$ cat src/rtl/picorv32_pcpi_gf_engine_if.sv
// PCPI bus between the PicoRV32 core (master) and a coprocessor (slave).
interface picorv32_pcpi_gf_engine_if;
  logic        pcpi_valid;
  logic [31:0] pcpi_insn;
  logic [31:0] pcpi_rs1;
  logic [31:0] pcpi_rs2;
  logic        pcpi_wr;
  logic [31:0] pcpi_rd;
  logic        pcpi_wait;
  logic        pcpi_ready;

  modport master (
    output pcpi_valid, pcpi_insn, pcpi_rs1, pcpi_rs2,
    input  pcpi_wr, pcpi_rd, pcpi_wait, pcpi_ready
  );

  modport slave (
    input  pcpi_valid, pcpi_insn, pcpi_rs1, pcpi_rs2,
    output pcpi_wr, pcpi_rd, pcpi_wait, pcpi_ready
  );
endinterface

$ cat src/rtl/picorv32_pcpi_gf_engine.sv
// GF(2^m) PCPI coprocessor: digit-serial multiply/reduce, add, square, config.
// Define GF_INV_EN to add Fermat inversion (GFINV, funct3 011).
module picorv32_pcpi_gf_engine #(
  parameter int DATA_WIDTH = 32,
  parameter int DIGIT      = 4
) (
  input logic                      clk,
  input logic                      resetn,
  picorv32_pcpi_gf_engine_if.slave pcpi
);
  localparam int MW   = $clog2(DATA_WIDTH) + 1;
  localparam int NMAX = (DATA_WIDTH + DIGIT - 1) / DIGIT;
  localparam int BW   = NMAX * DIGIT;
  localparam int CW   = $clog2(NMAX + 1);
  localparam int PW   = MW + 1;

  typedef enum logic [1:0] {S_IDLE, S_EXEC, S_DONE} state_t;
  typedef enum logic [2:0] {
    OP_MUL = 3'b000, OP_ADD = 3'b001, OP_SQR = 3'b010, OP_INV = 3'b011, OP_CFG = 3'b111
  } op_t;

  function automatic logic [DATA_WIDTH-1:0] fmask(input logic [MW-1:0] m);
    for (int i = 0; i < DATA_WIDTH; i++) fmask[i] = (i < int'(m));
  endfunction

  // DIGIT chained steps of acc <- (acc*x mod P) ^ (b_i ? A : 0), MSB of the digit first.
  function automatic logic [DATA_WIDTH-1:0] gf_digit(
    input logic [DATA_WIDTH-1:0] acc_in, input logic [DATA_WIDTH-1:0] a,
    input logic [DIGIT-1:0] bits, input logic [MW-1:0] m, input logic [DATA_WIDTH-1:0] p);
    logic [DATA_WIDTH-1:0] r, mk, top;
    logic                  msb;
    mk  = fmask(m);
    top = mk ^ (mk >> 1);
    r   = acc_in;
    for (int j = DIGIT - 1; j >= 0; j--) begin
      msb = |(r & top);
      r   = ((r << 1) & mk) ^ (msb ? p : '0) ^ (bits[j] ? a : '0);
    end
    return r;
  endfunction

  // Left-justify the multiplier so its top digit holds bits N*DIGIT-1 downward.
  function automatic logic [BW-1:0] align_b(input logic [DATA_WIDTH-1:0] b, input logic [CW-1:0] n);
    return BW'(b) << (BW - DIGIT * int'(n));
  endfunction

  state_t                state;
  op_t                   op;
  logic [MW-1:0]         cfg_m, new_m;
  logic [DATA_WIDTH-1:0] cfg_p, new_p;
  logic [CW-1:0]         n_dig, dig_cnt, n_cur;
  logic [DATA_WIDTH-1:0] acc, a_op, acc_nx, mask_cur, op_a, op_b;
  logic [BW-1:0]         b_sh;
  logic [2:0]            f3;
  logic                  hit, accept, last_dig, last_pass, finish, new_ok;
`ifdef GF_INV_EN
  logic [PW-1:0]         pass_cnt;
  logic [DATA_WIDTH-1:0] a_orig;
`endif

  assign f3 = pcpi.pcpi_insn[14:12];

  always_comb begin
    hit = 1'b0;
    if (pcpi.pcpi_insn[6:0] == 7'b0110011 && pcpi.pcpi_insn[31:25] == 7'b0000110) begin
      case (f3)
        3'b000, 3'b001, 3'b010, 3'b111: hit = 1'b1;
`ifdef GF_INV_EN
        3'b011: hit = 1'b1;
`endif
        default: hit = 1'b0;
      endcase
    end
  end

  assign accept   = (state == S_IDLE) && pcpi.pcpi_valid && hit;
  assign mask_cur = fmask(cfg_m);
  assign op_a     = pcpi.pcpi_rs1[DATA_WIDTH-1:0] & mask_cur;
  assign op_b     = pcpi.pcpi_rs2[DATA_WIDTH-1:0] & mask_cur;
  assign n_cur    = CW'((int'(cfg_m) + DIGIT - 1) / DIGIT);
  assign acc_nx   = gf_digit(acc, a_op, b_sh[BW-1 -: DIGIT], cfg_m, cfg_p);
  assign last_dig = (dig_cnt == CW'(1));
`ifdef GF_INV_EN
  assign last_pass = (op != OP_INV) || (pass_cnt == '0);
`else
  assign last_pass = 1'b1;
`endif
  assign finish = (op == OP_ADD) || (op == OP_CFG) || (last_dig && last_pass);
  assign new_ok = (new_m >= MW'(2)) && (int'(new_m) <= DATA_WIDTH);

  always_ff @(posedge clk or negedge resetn) begin
    if (!resetn) begin
      state           <= S_IDLE;
      op              <= OP_MUL;
      cfg_m           <= MW'(8);
      cfg_p           <= DATA_WIDTH'(8'h1B);
      n_dig           <= '0;
      dig_cnt         <= '0;
`ifdef GF_INV_EN
      pass_cnt        <= '0;
`endif
      pcpi.pcpi_wr    <= 1'b0;
      pcpi.pcpi_rd    <= '0;
      pcpi.pcpi_wait  <= 1'b0;
      pcpi.pcpi_ready <= 1'b0;
    end else begin
      case (state)
        S_IDLE: if (accept) begin
          state          <= S_EXEC;
          op             <= op_t'(f3);
          n_dig          <= n_cur;
          dig_cnt        <= n_cur;
`ifdef GF_INV_EN
          pass_cnt       <= PW'(2 * int'(cfg_m) - 4);
`endif
          pcpi.pcpi_wait <= 1'b1;
        end
        S_EXEC: begin
          if (!pcpi.pcpi_valid) begin
            state          <= S_IDLE;
            pcpi.pcpi_wait <= 1'b0;
          end else if (finish) begin
            state           <= S_DONE;
            pcpi.pcpi_wait  <= 1'b0;
            pcpi.pcpi_ready <= 1'b1;
            pcpi.pcpi_wr    <= (op != OP_CFG);
            pcpi.pcpi_rd    <= (op == OP_CFG) ? '0 : 32'((op == OP_ADD) ? acc : acc_nx);
            if (op == OP_CFG && new_ok) begin
              cfg_m <= new_m;
              cfg_p <= new_p;
            end
          end else if (last_dig) begin
            dig_cnt <= n_dig;
`ifdef GF_INV_EN
            pass_cnt <= pass_cnt - PW'(1);
`endif
          end else begin
            dig_cnt <= dig_cnt - CW'(1);
          end
        end
        S_DONE: begin
          state           <= S_IDLE;
          pcpi.pcpi_ready <= 1'b0;
          pcpi.pcpi_wr    <= 1'b0;
          pcpi.pcpi_rd    <= '0;
        end
        default: state <= S_IDLE;
      endcase
    end
  end

  // Datapath: operand capture, then one digit per EXEC cycle; INV reloads r between passes.
  always_ff @(posedge clk) begin
    if (accept) begin
      acc   <= (f3 == OP_ADD) ? (op_a ^ op_b) : '0;
      a_op  <= op_a;
      b_sh  <= align_b(((f3 == OP_SQR) || (f3 == OP_INV)) ? op_a : op_b, n_cur);
      new_m <= pcpi.pcpi_rs1[MW-1:0];
      new_p <= pcpi.pcpi_rs2[DATA_WIDTH-1:0] & fmask(pcpi.pcpi_rs1[MW-1:0]);
`ifdef GF_INV_EN
      a_orig <= op_a;
`endif
    end else if (state == S_EXEC) begin
`ifdef GF_INV_EN
      if (last_dig && !last_pass) begin
        acc  <= '0;
        a_op <= acc_nx;
        b_sh <= align_b(pass_cnt[0] ? acc_nx : a_orig, n_dig);
      end else
`endif
      begin
        acc  <= acc_nx;
        b_sh <= b_sh << DIGIT;
      end
    end
  end
endmodule

$ cat src/flat_wrapper.sv
// flat-port wrapper written by rule: the top's interface ports become plain ports
module picorv32_pcpi_gf_engine_flat 
#(
  parameter int DATA_WIDTH = 32,
  parameter int DIGIT      = 4
)
  (clk, resetn, pcpi_pcpi_valid, pcpi_pcpi_insn, pcpi_pcpi_rs1, pcpi_pcpi_rs2, pcpi_pcpi_wr, pcpi_pcpi_rd, pcpi_pcpi_wait, pcpi_pcpi_ready);
  picorv32_pcpi_gf_engine_if pcpi_i ();
  input logic clk;
  input logic resetn;
  input wire logic [$bits(pcpi_i.pcpi_valid)-1:0] pcpi_pcpi_valid;
  input wire logic [$bits(pcpi_i.pcpi_insn)-1:0] pcpi_pcpi_insn;
  input wire logic [$bits(pcpi_i.pcpi_rs1)-1:0] pcpi_pcpi_rs1;
  input wire logic [$bits(pcpi_i.pcpi_rs2)-1:0] pcpi_pcpi_rs2;
  output wire logic [$bits(pcpi_i.pcpi_wr)-1:0] pcpi_pcpi_wr;
  output wire logic [$bits(pcpi_i.pcpi_rd)-1:0] pcpi_pcpi_rd;
  output wire logic [$bits(pcpi_i.pcpi_wait)-1:0] pcpi_pcpi_wait;
  output wire logic [$bits(pcpi_i.pcpi_ready)-1:0] pcpi_pcpi_ready;
  assign pcpi_i.pcpi_valid = pcpi_pcpi_valid;
  assign pcpi_i.pcpi_insn = pcpi_pcpi_insn;
  assign pcpi_i.pcpi_rs1 = pcpi_pcpi_rs1;
  assign pcpi_i.pcpi_rs2 = pcpi_pcpi_rs2;
  assign pcpi_pcpi_wr = pcpi_i.pcpi_wr;
  assign pcpi_pcpi_rd = pcpi_i.pcpi_rd;
  assign pcpi_pcpi_wait = pcpi_i.pcpi_wait;
  assign pcpi_pcpi_ready = pcpi_i.pcpi_ready;
  picorv32_pcpi_gf_engine #(.DATA_WIDTH(DATA_WIDTH), .DIGIT(DIGIT)) u_core (.clk(clk), .resetn(resetn), .pcpi(pcpi_i));
endmodule
$ cat config.mk
export PLATFORM = asap7
export DESIGN_NAME = picorv32_pcpi_gf_engine_flat
export DESIGN_NICKNAME = d
export VERILOG_FILES = /design/src/rtl/picorv32_pcpi_gf_engine_if.sv /design/src/rtl/picorv32_pcpi_gf_engine.sv /design/src/flat_wrapper.sv
export SDC_FILE = /design/constraint.sdc
export NUM_CORES = 1
export LEC_CHECK = 0
export BUFFER_PORTS_ARGS = -buffer_cell BUFx2_ASAP7_75t_R
export CAP_MARGIN = 20
export CELL_PAD_IN_SITES_DETAIL_PLACEMENT = 1
export CELL_PAD_IN_SITES_GLOBAL_PLACEMENT = 2
export CORE_MARGIN = 0.75
export CORE_UTILIZATION = 45
export CORNER = WC
export CTS_CLUSTER_SIZE = 24
export DETAILED_ROUTE_END_ITERATION = 7
export GPL_TIMING_DRIVEN = 0
export HOLD_SLACK_MARGIN = 15.0
export PLACE_DENSITY_LB_ADDON = 0.1
export REMOVE_ABC_BUFFERS = 1
export SYNTH_ARGS = -nofsm -noshare
export SYNTH_HDL_FRONTEND = slang
export SYNTH_SLANG_ARGS = --single-unit
$ cat constraint.sdc
# times in ps, capacitances in fF
create_clock -name clk -period 2270 [get_ports clk]
set_input_delay 0 -clock clk [delete_from_list [all_inputs] [get_ports clk]]
set_output_delay 0 -clock clk [all_outputs]
set_load 0.5 [all_outputs]
* After elaboration in Yosys (flattened, before gate mapping) *
Cells that the tools add are included.

storage, ports and cells
  output and inout bits = 35
  bits in registers = 220
  logic and storage cells = 191
  input port bits = 99

cells by class
  order comparisons = 66
  add/sub/neg operators = 5
  shift operators = 1
  equal/unequal tests = 17
  bitwise operators = 22
  reduce and logical (&&, ||, !) cells = 25
  multiplexer cells = 40

operators by type and width
  operator               count
  $mux W32               18
  $and A32 B32 Y32       11
  $xor A32 B32 Y32       9
  $lt A5 B6 Y1 const A   32
  $reduce_or A32 Y1      4
  $lt A4 B6 Y1 const A   16
  $pmux W32 S2           1
  $lt A3 B6 Y1 const A   8
  $shl A32 B32 Y32       1
  $xor A32 B31 Y32       1
  $lt A1 B6 Y1 const A   4
  $lt A2 B6 Y1 const A   4
  $mux W4                4
  $mux W1                9
  $pmux W4 S2            1
  $reduce_and A4 Y1      2
  $sub A7 B1 Y8 const B  1
  $add A6 B3 Y7 const B  1
  $eq A7 B3 Y1 const B   1
  $eq A7 B6 Y1 const B   1
  $sub A6 B6 Y7 const A  1
  $eq A3 B1 Y1 const B   2
  $eq A3 B2 Y1 const B   2
  $eq A3 B3 Y1 const B   2
  other kinds (24)       40

* Depth between registers and ports, before layout *
Gate-level depths: netlist of run 1.

  word-level depth = 27
  gate-level depth with buffers = 30
  gate-level depth less buffers = 21

* Worst setup path after synthesis of run 1 *
Ideal clock, no wire load.

  path kind = register to register
  start point = register u_core.cfg_m[1]
  end point = register, netlist name u_core.pcpi.pcpi_rd[25]
  stages on the path, launching flop included = 28
  setup time = 34.7 ps
  buffers on the path = 6
  period minus slack after synthesis = 1331.7 ps
  required time = 2235.3 ps
  slack = 938.3 ps
  arrival time = 1297.0 ps
  cells stage by stage = DFFASRHQNx1 BUFx4f BUFx6f OA21x2 OR3x1 AO32x1 AO33x2 OR3x1 OR5x1 AOI221x1 AND5x1 BUFx6f AO21x1 XNOR2x2 AOI22x1 AND5x1 AND4x2 BUFx6f AO21x1 XNOR2x1 OA22x2 AND5x1 AND4x1 BUFx6f BUFx12f NOR2x2 XNOR2x1 AO21x1

on the way
  word-level cells in the longest chain between the ends = 27
  elaborated cells between the ends (all ways) = 62
  classes of those cells = order compare: 32; mux: 9; bitwise: 17; reduce/logical: 4

RTL lines
  element                                     line                            RTL
  from (decl)                                 picorv32_pcpi_gf_engine.sv:49   logic [MW-1:0] cfg_m, new_m;
  from (signal assigned)                      picorv32_pcpi_gf_engine.sv:129  cfg_m <= new_m;
  $lt A1 B6 Y1, or another cell as far along  picorv32_pcpi_gf_engine.sv:23   for (int i = 0; i < DATA_WIDTH; i++) fmask[i] = (i < int'(m));
  $xor A32 B31 Y32                            picorv32_pcpi_gf_engine.sv:33   top = mk ^ (mk >> 1);
  $and A32 B32 Y32                            picorv32_pcpi_gf_engine.sv:36   msb = |(r & top);
  $reduce_or A32 Y1                           picorv32_pcpi_gf_engine.sv:36
  $mux W32                                    picorv32_pcpi_gf_engine.sv:37   r = ((r << 1) & mk) ^ (msb ? p : '0) ^ (bits[j] ? a : '0);
  $xor A32 B32 Y32 (2 in series)              picorv32_pcpi_gf_engine.sv:37
  $and A32 B32 Y32                            picorv32_pcpi_gf_engine.sv:36
  $reduce_or A32 Y1                           picorv32_pcpi_gf_engine.sv:36
  (+8 left out)                               --
  $and A32 B32 Y32                            picorv32_pcpi_gf_engine.sv:36
  $reduce_or A32 Y1                           picorv32_pcpi_gf_engine.sv:36
  $mux W32                                    picorv32_pcpi_gf_engine.sv:37
  $xor A32 B32 Y32 (*) (2 in series)          picorv32_pcpi_gf_engine.sv:37
  $mux W32 (*) (2 in series)                  picorv32_pcpi_gf_engine.sv:127  pcpi.pcpi_rd <= (op == OP_CFG) ? '0 : 32'((op == OP_ADD) ? acc : acc_nx);
  $mux W32 (*)                                picorv32_pcpi_gf_engine.sv:122  end else if (finish) begin
  $mux W32 (*)                                picorv32_pcpi_gf_engine.sv:119  if (!pcpi.pcpi_valid) begin
  $pmux W32 S2 (*)                            picorv32_pcpi_gf_engine.sv:107  case (state)

Every way passes the cells marked *; elsewhere a longest branch is shown, timed or not. The select of a mux whose other input is x is not followed.
A chain may end at the register's enable or synchronous reset.

* Worst setup path after layout of run 1 *
  start point = register u_core.cfg_m[5]
  end point = register, netlist name u_core.pcpi.pcpi_rd[26]

on the way
  word-level cells in the longest chain between the ends = 27
  elaborated cells between the ends (all ways) = 62
  classes of those cells = order compare: 32; mux: 9; bitwise: 17; reduce/logical: 4

RTL lines
  element                                     line
  $lt A1 B6 Y1, or another cell as far along  picorv32_pcpi_gf_engine.sv:23
  $xor A32 B31 Y32                            picorv32_pcpi_gf_engine.sv:33
  $and A32 B32 Y32                            picorv32_pcpi_gf_engine.sv:36
  $reduce_or A32 Y1                           picorv32_pcpi_gf_engine.sv:36
  $mux W32                                    picorv32_pcpi_gf_engine.sv:37
  $xor A32 B32 Y32 (2 in series)              picorv32_pcpi_gf_engine.sv:37
  $and A32 B32 Y32                            picorv32_pcpi_gf_engine.sv:36
  $reduce_or A32 Y1                           picorv32_pcpi_gf_engine.sv:36
  (+8 left out)                               --
  $and A32 B32 Y32                            picorv32_pcpi_gf_engine.sv:36
  $reduce_or A32 Y1                           picorv32_pcpi_gf_engine.sv:36
  $mux W32                                    picorv32_pcpi_gf_engine.sv:37
  $xor A32 B32 Y32 (*) (2 in series)          picorv32_pcpi_gf_engine.sv:37
  $mux W32 (*) (2 in series)                  picorv32_pcpi_gf_engine.sv:127
  $mux W32 (*)                                picorv32_pcpi_gf_engine.sv:122
  $mux W32 (*)                                picorv32_pcpi_gf_engine.sv:119
  $pmux W32 S2 (*)                            picorv32_pcpi_gf_engine.sv:107

Marked as above.

==> flow_metrics.env, run 1 <==
export IMPL_crit_buf_inv=9
export IMPL_cts_made_buffers=16
export IMPL_finalNonFillerCells=3040
export IMPL_hpwlAfterDp_um=8429
export IMPL_num_antenna_cells=0
export IMPL_crit_family="simple AND/OR/NAND/NOR gates"
export IMPL_dp_cells=2753
export IMPL_die_x_um=27.36
export IMPL_tns_ps=0
export IMPL_async_flop_share=0.3853
export IMPL_io_buffers=118
export IMPL_whs_endpoint="u_core.a_op[0]"
export IMPL_sw_frac_of_total=0.3292
export IMPL_synthDistinctLibCells=52
export IMPL_rows=95
export IMPL_final_area_um2=345.7
export IMPL_yosys_warnings=1
export IMPL_grt_overflow=0
export IMPL_h_tree_depth=1
export IMPL_crit_arrival_ps=2148
export IMPL_finalCritPeriodShare=0.9045
export IMPL_hold_worst_slack_ps=17.07
export IMPL_viasPerCell=8.797
export IMPL_cts_setup_buffers=0
export IMPL_grt_max_degree=43
export IMPL_critPathCaptureType="register"
export IMPL_cp_start_kind="register"
export IMPL_internal_power_mw=0.1732
export IMPL_finalCriticalPeriod_ps=2053
export IMPL_clock_sinks=218
export IMPL_worst_pin_slew_ps=305.9
export IMPL_grt_pass1_wl_um=15530
export IMPL_syn_area_um2=301.0
export IMPL_rsz0062_at_grt="false"
export IMPL_p_leak_nw=4909
export IMPL_place_ws_ps=236.1
export IMPL_ys_ff_latch=218
export IMPL_core_area_um2=662.1
export IMPL_dieHeight_um=27.36
export IMPL_reg2reg_slack_ps=217
export IMPL_synth_largest_area_cell="DFFHQNx1"
export IMPL_insertion_delay_ps=129
export IMPL_cts_tree="built"
export IMPL_hold_depth=5
export IMPL_drc_errors=0
export IMPL_avgSynthCellArea_um2=0.1240
export IMPL_combPwrFrac=0.369
export IMPL_cts_root_buf="BUFx8"
export IMPL_hold_path_class="input pin to register"
export IMPL_synthFlopType="DFFHQNx1"
export IMPL_status="finished, final reports clean"
export IMPL_power_per_cell_area_nw_per_um2=768.0
export IMPL_r2r_cells=30
export IMPL_maxCapViolCount=0
export IMPL_first_pass_iters=4
export IMPL_seqPwrFrac=0.325
export IMPL_ios=134
export IMPL_synth_most_common_cell="AO21x1"
export IMPL_fin_ws_ps=216.7
export IMPL_seq_area_frac_synth=0.2356
export IMPL_relSlewSlack=0.04415
export IMPL_max_freq_mhz=487.0
export IMPL_grt_use_total=0.1715
export IMPL_crit_type="register to register"
export IMPL_fin_skew_ps=12.59
export IMPL_placed_area_um2=319.9
export IMPL_die_area_um2=748.8
export IMPL_power_mw=0.2655
export IMPL_syn_inst=2427
export IMPL_path_common_cell="BUFx6f"
export IMPL_slowest_stage="AND5x1"
export IMPL_finalMaxSlewViolations=0
export IMPL_r2r_end="u_core.pcpi.pcpi_rd[26]"
export IMPL_regToRegStartpoint="u_core.cfg_m[5]"
export IMPL_nets=2891
export IMPL_crit_required_ps=2364
export IMPL_wl_um=11140
export IMPL_p_switching_mw=0.08742
export IMPL_pwr_share_clk=0.306
export IMPL_setup_viol=0
export IMPL_area_growth_synth_to_final_pct=14.84
export IMPL_ir_drop_mv=0.5430
export IMPL_grt_pass1_vias=23630
export IMPL_synth_top_area_share=0.1298
export IMPL_ys_top_cells_by_area="DFFHQNx1, XNOR2x2, DFFASRHQNx1, AO21x1, NOR2x1"
export IMPL_ys_top_cells_by_count="AO21x1, XNOR2x2, BUFx2"
export IMPL_hold_viol=0
export IMPL_ant_nets=0
export IMPL_hold_path_startpoint="pcpi_pcpi_rs1[0]"
export IMPL_final_util=0.5221
export IMPL_gp_congestion=0.6881
export IMPL_clk_path_buf_depth=3
export IMPL_vias=26740
export IMPL_initialDrtViolationCount=518
export IMPL_drive_gt1_frac=0.4115
export IMPL_nFillCells=4673
export IMPL_cp_max_fo=32
export IMPL_wl_per_cell_um=3.664
export IMPL_start_util=0.4547
export IMPL_timing_critical_path_slowest_cell_delay_ps=179
export IMPL_clkSlewWorstSetupHoldPaths_ps=23
tightest hold or removal path, cell delays in order:
cell,delay (ps)
BUFx2,23
BUFx2,43
BUFx2,46
AND3x1,25
AO21x1,26
flip-flops by register name (all words and copies together) (netlist names), 6 cells and up:
name,flops
u_core.a_op,32
u_core.acc,32
u_core.b_sh,32
u_core.cfg_p,32
u_core.new_p,32
u_core.pcpi.pcpi_rd,32
u_core.cfg_m,6
u_core.new_m,6
area by class of cell:
type / count / area, um^2 / share of cell area
Clock inverter: 2 / 0.1750 / 0.0005061
Sequential cell: 218 / 71.00 / 0.2054
Inverter: 145 / 6.357 / 0.01839
Multi-Input combinational cell: 1847 / 205.7 / 0.5951
Tap cell: 238 / 6.940 / 0.02008
Timing Repair Buffer: 480 / 45.42 / 0.1314
Tie cell: 84 / 3.674 / 0.01063
Clock buffer: 26 / 6.386 / 0.01847
cells by family (layout without fill, tap and decap cells):
family,after synthesis,after routing,share of synthesized area
other cells,1,84,0.0001453
flops,218,218,0.2356
buf+inv,361,653,0.08088
simple gates,815,815,0.2574
xor+xnor,268,268,0.1450
compound gates,764,764,0.2810
worst max path at each step:
stage / from / to / slack, ps / depth (start not counted)
after CTS: u_core.cfg_m[5] / u_core.pcpi.pcpi_rd[26] / 225 / 28
after detailed placement: u_core.cfg_m[5] / u_core.pcpi.pcpi_rd[26] / 236 / 28
after global routing: u_core.cfg_m[5] / u_core.pcpi.pcpi_rd[26] / 224 / 30
after global placement: u_core.cfg_m[5] / u_core.acc[6] / -730 / 21
final: u_core.cfg_m[5] / u_core.pcpi.pcpi_rd[26] / 217 / 30
after floorplan: u_core.cfg_m[5] / u_core.acc[6] / -41 / 21
cells in the final DEF, fill, tap and decap left out, drive strengths merged, types with 89 or more instances in the layout:
cell,n
NAND2,104
NOR2,195
BUF,506
AO21,337
XNOR2,252
AND3,124
AND2,110
INV,147
DFFHQN,134
OR3,89
OA21,112
power by group through the flow:
stage	combinational (mW)	clock, mW	sequential [mW]
6_report	0.0980	0.0813	0.0862
5_1_grt	0.100	0.0842	0.0862
4_1_cts	0.0961	0.0815	0.0862
3_5_place_dp	0.0916	0	0.0885
3_3_place_gp	0.0891	0	0.0904
2_1_floorplan	0.0699	0	0.0890
per-layer routing:
layer  track usage  part of all wire  routed length, um
M5         0.03474             0.030                331
M3          0.3529              0.48               5381
M7       0.0004433           0.00027                  3
M6       0.0009921           0.00081                  9
M2          0.3926              0.36               4007
M4         0.05162              0.13               1407
repair_timing:
| item | CTS | global route |
|---|---|---|
| hold buffers | 257 | 0 |
| gates resized for setup | 0 | 0 |
| endpoints found under the hold margin | 206 | 0 |
Power figures use the tool's default switching activity.
==> run 2: changes to the inputs <==
==> constraint.sdc (replaced) <==
# times in ps, capacitances in fF
create_clock -name clk -period 2270 [get_ports clk]
set_input_delay 454 -clock clk [delete_from_list [all_inputs] [get_ports clk]]
set_output_delay 454 -clock clk [all_outputs]
set_load 0.5 [all_outputs]
==> run 2 against run 1 <==
Effect of this change: clock-buffer cell count unchanged; flip-flop and latch count did not move; power fell by 1.8%; non-clock buffer count is 257 lower; critical path type unchanged; first-iteration DRC count grew 26%; clock power is 0.5% lower; combinational power decreased by 4.6%; sequential power about the same; global-route usage is 0.60 points lower; cell area is 5.4% lower; highest routed layer unchanged; critical endpoint unchanged; maximum frequency up 0.27%; utilization down 2.8 points.
==> flow_metrics.env, run 2 (synthesis gave the netlist of run 1 again) <==
export IMPL_gp_congestion=0.6881
export IMPL_first_pass_iters=6
export IMPL_clk_path_buf_depth=3
export IMPL_hpwlAfterDp_um=8429
export IMPL_setup_viol=0
export IMPL_finalMaxSlewViolations=0
export IMPL_ir_drop_mv=0.5771
export IMPL_grt_busiest_layer="M2"
export IMPL_finalNonFillerCells=2783
export IMPL_num_antenna_cells=0
export IMPL_insertion_delay_ps=128
export IMPL_worst_pin_slew_ps=305.2
export IMPL_power_per_cell_area_nw_per_um2=797.2
export IMPL_status="finished, final reports clean"
export IMPL_whs_endpoint="u_core.b_sh[17]"
export IMPL_power_mw=0.2607
export IMPL_cts_made_buffers=16
export IMPL_relSlewSlack=0.04631
export IMPL_area_growth_synth_to_final_pct=8.612
export IMPL_layout_commonest_cell="AO21x1"
export IMPL_r2r_cells=28
export IMPL_maxCapViolCount=0
export IMPL_ant_nets=0
export IMPL_rsz0062_at_grt="false"
export IMPL_crit_buf_inv=8
export IMPL_ios=134
export IMPL_r2r_end="u_core.pcpi.pcpi_rd[26]"
export IMPL_finalCritPeriodShare=0.9021
export IMPL_hold_path_startpoint="u_core.b_sh[17]"
export IMPL_critPathCaptureType="register"
export IMPL_clock_sinks=218
export IMPL_crit_arrival_ps=2141
export IMPL_hold_path_class="register to register"
export IMPL_cp_max_fo=32
export IMPL_cts_setup_buffers=0
export IMPL_clkSlewWorstSetupHoldPaths_ps=23
export IMPL_cts_root_buf="BUFx8"
export IMPL_crit_required_ps=2363
export IMPL_io_buffers=118
export IMPL_grt_use_m3=0.3366
export IMPL_cp_start_kind="register"
export IMPL_timing_critical_path_slowest_cell_delay_ps=179
export IMPL_grt_overflow=0
export IMPL_die_x_um=27.36
export IMPL_rows=95
export IMPL_nFillCells=4469
export IMPL_crit_family="simple AND/OR/NAND/NOR gates"
export IMPL_p_leak_nw=4553
export IMPL_cts_tree="built"
export IMPL_grt_max_degree=43
export IMPL_hold_viol=0
export IMPL_nets=2634
export IMPL_hold_depth=1
export IMPL_cts_resized=0
export IMPL_wl_um=10750
export IMPL_grt_use_m2=0.3856
export IMPL_dieHeight_um=27.36
export IMPL_hold_buffers=0
export IMPL_drive_gt1_frac=0.3521
export IMPL_core_area_um2=662.1
export IMPL_dp_cells=2753
export IMPL_h_tree_depth=1
export IMPL_finalCriticalPeriod_ps=2048
export IMPL_viasPerCell=9.164
export IMPL_max_freq_mhz=488.3
export IMPL_grt_pass1_wl_um=14940
export IMPL_grt_use_total=0.1654
export IMPL_start_util=0.4547
export IMPL_initialDrtViolationCount=651
export IMPL_fin_skew_ps=12.27
export IMPL_drc_errors=0
export IMPL_path_common_cell="BUFx6f"
export IMPL_most_common_layout_cells="AO21x1, XNOR2x2, NOR2x1, INVx1, DFFHQNx1"
export IMPL_regToRegStartpoint="u_core.cfg_m[3]"
export IMPL_die_area_um2=748.8
export IMPL_grtUsagem4=0.04713
export IMPL_crit_type="register to register"
export IMPL_vias=25500
export IMPL_wl_per_cell_um=3.862
export IMPL_slowest_stage="AND5x1"
export IMPL_grt_pass1_vias=22190
export IMPL_reg2reg_slack_ps=222
==> run 2: cell count changes in the layout (fill, tap and decap cells not counted) <==
cell   previous run  this run
BUFx2           376       119
==> run 2: worst reg2reg max path, delay by kind of cell, from the launching register on <==
family / cells / stage delay [ps]
AO/OA/AOI/OAI: 6 / 316
XOR/XNOR: 2 / 73
buffers and inverters: 8 / 420
flip-flops: 1 / 119
AND/OR/NAND/NOR: 12 / 1085
==> run 2: stage by stage <==
step	cell area [um^2]	TNS, ps	util	hold WS [ps]	setup slack (ps)
finish	327.0	0	0.4938	77.19	222.2
global route	327.0	0	0.4938	81.11	224.1
CTS	326.5	0	0.4931	77.51	225.0
detailed placement	319.9	0	0.4832	77.46	236.1
global placement	302.2	-44185	0.4564	76.62	-730.4
floorplan	286.7	-382.3	-	74.72	-41.20
==> run 2: worst max-delay path by stage <==
| stage | slack [ps] | depth (start not counted) | endpoint | startpoint |
|---|---|---|---|---|
| global route | 224 | 30 | u_core.pcpi.pcpi_rd[26] | u_core.cfg_m[5] |
| detailed placement | 236 | 28 | u_core.pcpi.pcpi_rd[26] | u_core.cfg_m[5] |
| floorplan | -41 | 21 | u_core.acc[6] | u_core.cfg_m[5] |
| global placement | -730 | 21 | u_core.acc[6] | u_core.cfg_m[5] |
| finish | 222 | 28 | u_core.pcpi.pcpi_rd[26] | u_core.cfg_m[3] |
| CTS | 225 | 28 | u_core.pcpi.pcpi_rd[26] | u_core.cfg_m[5] |
==> run 2: where the power goes <==
part / switching [mW] / internal [mW]
combinational: 0.0483 / 0.0414
sequential: 0.00233 / 0.0833
clock: 0.0351 / 0.0457
total: 0.0858 / 0.170
==> run 2: metal layers <==
metal  up-vias  wire length [um]
M5           6               330
M7           -                 4
M1        8550                 -
M3        1979              5132
M4         239              1287
M2       14730              3986
M6           4                 7
==> run 2: layout make-up <==
cell class | count | area, um^2 | area share
inverter | 145 | 6.357 | 0.01944
sequential | 218 | 71.00 | 0.2172
clock buffer | 26 | 6.386 | 0.01953
clock inverter | 2 | 0.1750 | 0.0005351
tap | 238 | 6.940 | 0.02123
timing repair buffer | 223 | 26.68 | 0.08161
multi-input combinational | 1847 | 205.7 | 0.6293
tie | 84 | 3.674 | 0.01124
==> run 3: changes to the inputs <==
Settings changed: CORE_ASPECT_RATIO from default to 0.5.
==> run 3 against run 2 <==
Effect of this change: the run now ends with slew limit unresolved; clock skew rose by 4.3 ps; largest cell class unchanged; critical path type unchanged; setup slack worse by 82 ps; cell area is 0.62% lower; clock-buffer cell count decreased by 4; critical endpoint is now u_core.pcpi.pcpi_rd[23]; combinational power grew 1%; global-route usage is 0.70 points higher; final cell count is 2.4% lower.
==> flow_metrics.env, run 3 (synthesis gave the netlist of run 1 again) <==
export IMPL_first_pass_iters=4
export IMPL_die_area_um2=753.5
export IMPL_clock_sinks=218
export IMPL_hold_path_class="register to register"
export IMPL_setup_viol=0
export IMPL_layout_commonest_cell="AO21x1"
export IMPL_wl_per_cell_um=4.066
export IMPL_cp_start_kind="register"
export IMPL_relSlewSlack=-0.006103
export IMPL_crit_buf_inv=11
export IMPL_cp_max_fo=42
export IMPL_power_mw=0.2509
export IMPL_p_leak_nw=4562
export IMPL_area_growth_synth_to_final_pct=7.933
export IMPL_slowest_stage="AND4x1"
export IMPL_gp_congestion=0.7148
export IMPL_core_area_um2=661.3
export IMPL_cts_tree="built"
export IMPL_cts_setup_buffers=0
export IMPL_ir_drop_mv=0.4176
export IMPL_clk_path_buf_depth=3
export IMPL_ios=134
export IMPL_finalMaxSlewViolations=20
export IMPL_insertion_delay_ps=130
export IMPL_finalCritPeriodShare=0.9382
export IMPL_hold_buffers=0
export IMPL_grt_use_total=0.1724
export IMPL_crit_required_ps=2358
export IMPL_initialDrtViolationCount=696
export IMPL_drc_errors=0
export IMPL_dieHeight_um=19.79
export IMPL_maxCapViolCount=0
export IMPL_drive_gt1_frac=0.3528
export IMPL_wl_um=11040
export IMPL_final_area_um2=324.9
export IMPL_hpwlAfterDp_um=8732
export IMPL_path_common_cell="BUFx6f"
export IMPL_finalCriticalPeriod_ps=2130
export IMPL_viasPerCell=9.439
export IMPL_most_common_layout_cells="AO21x1, XNOR2x2, NOR2x1, INVx1, DFFHQNx1"
export IMPL_power_per_cell_area_nw_per_um2=772.3
export IMPL_critPathCaptureType="register"
export IMPL_max_freq_mhz=469.6
export IMPL_h_tree_depth=1
export IMPL_nFillCells=4472
export IMPL_rsz0062_at_grt="false"
export IMPL_grt_max_degree=43
export IMPL_clkSlewWorstSetupHoldPaths_ps=25
export IMPL_placed_area_um2=318.7
export IMPL_start_util=0.4552
export IMPL_ant_nets=0
export IMPL_crit_family="simple AND/OR/NAND/NOR gates"
export IMPL_crit_type="register to register"
export IMPL_crit_arrival_ps=2217
export IMPL_vias=25640
export IMPL_grt_pass1_vias=21680
export IMPL_worst_pin_slew_ps=322.0
export IMPL_cts_resized=0
export IMPL_hold_viol=0
export IMPL_violations="slew limit"
export IMPL_fin_skew_ps=16.62
export IMPL_rows=67
export IMPL_io_buffers=118
export IMPL_cts_made_buffers=14
export IMPL_grt_overflow=0
export IMPL_die_x_um=38.08
export IMPL_num_antenna_cells=0
export IMPL_cts_root_buf="BUFx8"
export IMPL_nets=2639
export IMPL_grt_pass1_wl_um=15170
export IMPL_hold_worst_slack_ps=76.96
export IMPL_status="finished, violations left"
export IMPL_timing_critical_path_slowest_cell_delay_ps=179
-- run 3: worst paths after layout --
kind / startpoint / to / slack (ps) / depth (start not counted)
max: u_core.cfg_m[5] / u_core.pcpi.pcpi_rd[23] / 140 / 32
min in group asynchronous: resetn / u_core.cfg_p[17] / 326 / 1
max in group asynchronous: resetn / u_core.cfg_p[25] / 1802 / 3
min: u_core.b_sh[19] / u_core.b_sh[19] / 77 / 1
min reg2reg: u_core.b_sh[19] / u_core.b_sh[19] / 77 / 1
max reg2reg: u_core.cfg_m[5] / u_core.pcpi.pcpi_rd[23] / 140 / 32
-- run 3: worst reg2reg max path, delay by kind of cell (launching register included) --
family	cells	stage delay, ps
AND/OR/NAND/NOR	14	1148
buffers and inverters	11	470
AO/OA/AOI/OAI	5	231
flip-flops	1	148
XOR/XNOR	2	93
-- run 3: metal layers --
metal / GRT usage / up-vias / routed length (um)
M1: - / 8554 / -
M3: 0.3032 / 2102 / 4587
M7: 0 / - / 0
M6: 0.003254 / 0 / 28
M5: 0.01930 / 12 / 216
M4: 0.09465 / 210 / 1897
M2: 0.4274 / 14760 / 4312
-- run 3: through the flow --
stage | cells | util | TNS (ps) | setup slack (ps)
finish | 2716 | 0.4913 | 0 | 140.4
global route | 2716 | 0.4913 | 0 | 139.2
CTS | 2712 | 0.4901 | 0 | 104.7
detailed placement | 2688 | 0.4819 | 0 | 122.0
global placement | 2580 | 0.4539 | -46213 | -765.9
floorplan | 2294 | - | -382.3 | -41.20
-- run 3: final cells by class --
| class | instances | area (um^2) | share of cell area |
|---|---|---|---|
| Timing Repair Buffer | 230 | 27.82 | 0.08562 |
| Multi-Input combinational cell | 1847 | 205.7 | 0.6332 |
| Sequential cell | 218 | 71.00 | 0.2185 |
| Inverter | 145 | 6.357 | 0.01956 |
| Tap cell | 168 | 4.899 | 0.01508 |
| Tie cell | 84 | 3.674 | 0.01131 |
| Clock buffer | 22 | 4.972 | 0.01530 |
| Clock inverter | 2 | 0.4520 | 0.001391 |
-- run 3: power by group --
group	total (mW)	internal (mW)	switching, mW
clock network	0.0699	0.0356	0.0342
logic	0.0949	0.0417	0.0494
registers	0.0861	0.0832	0.00230
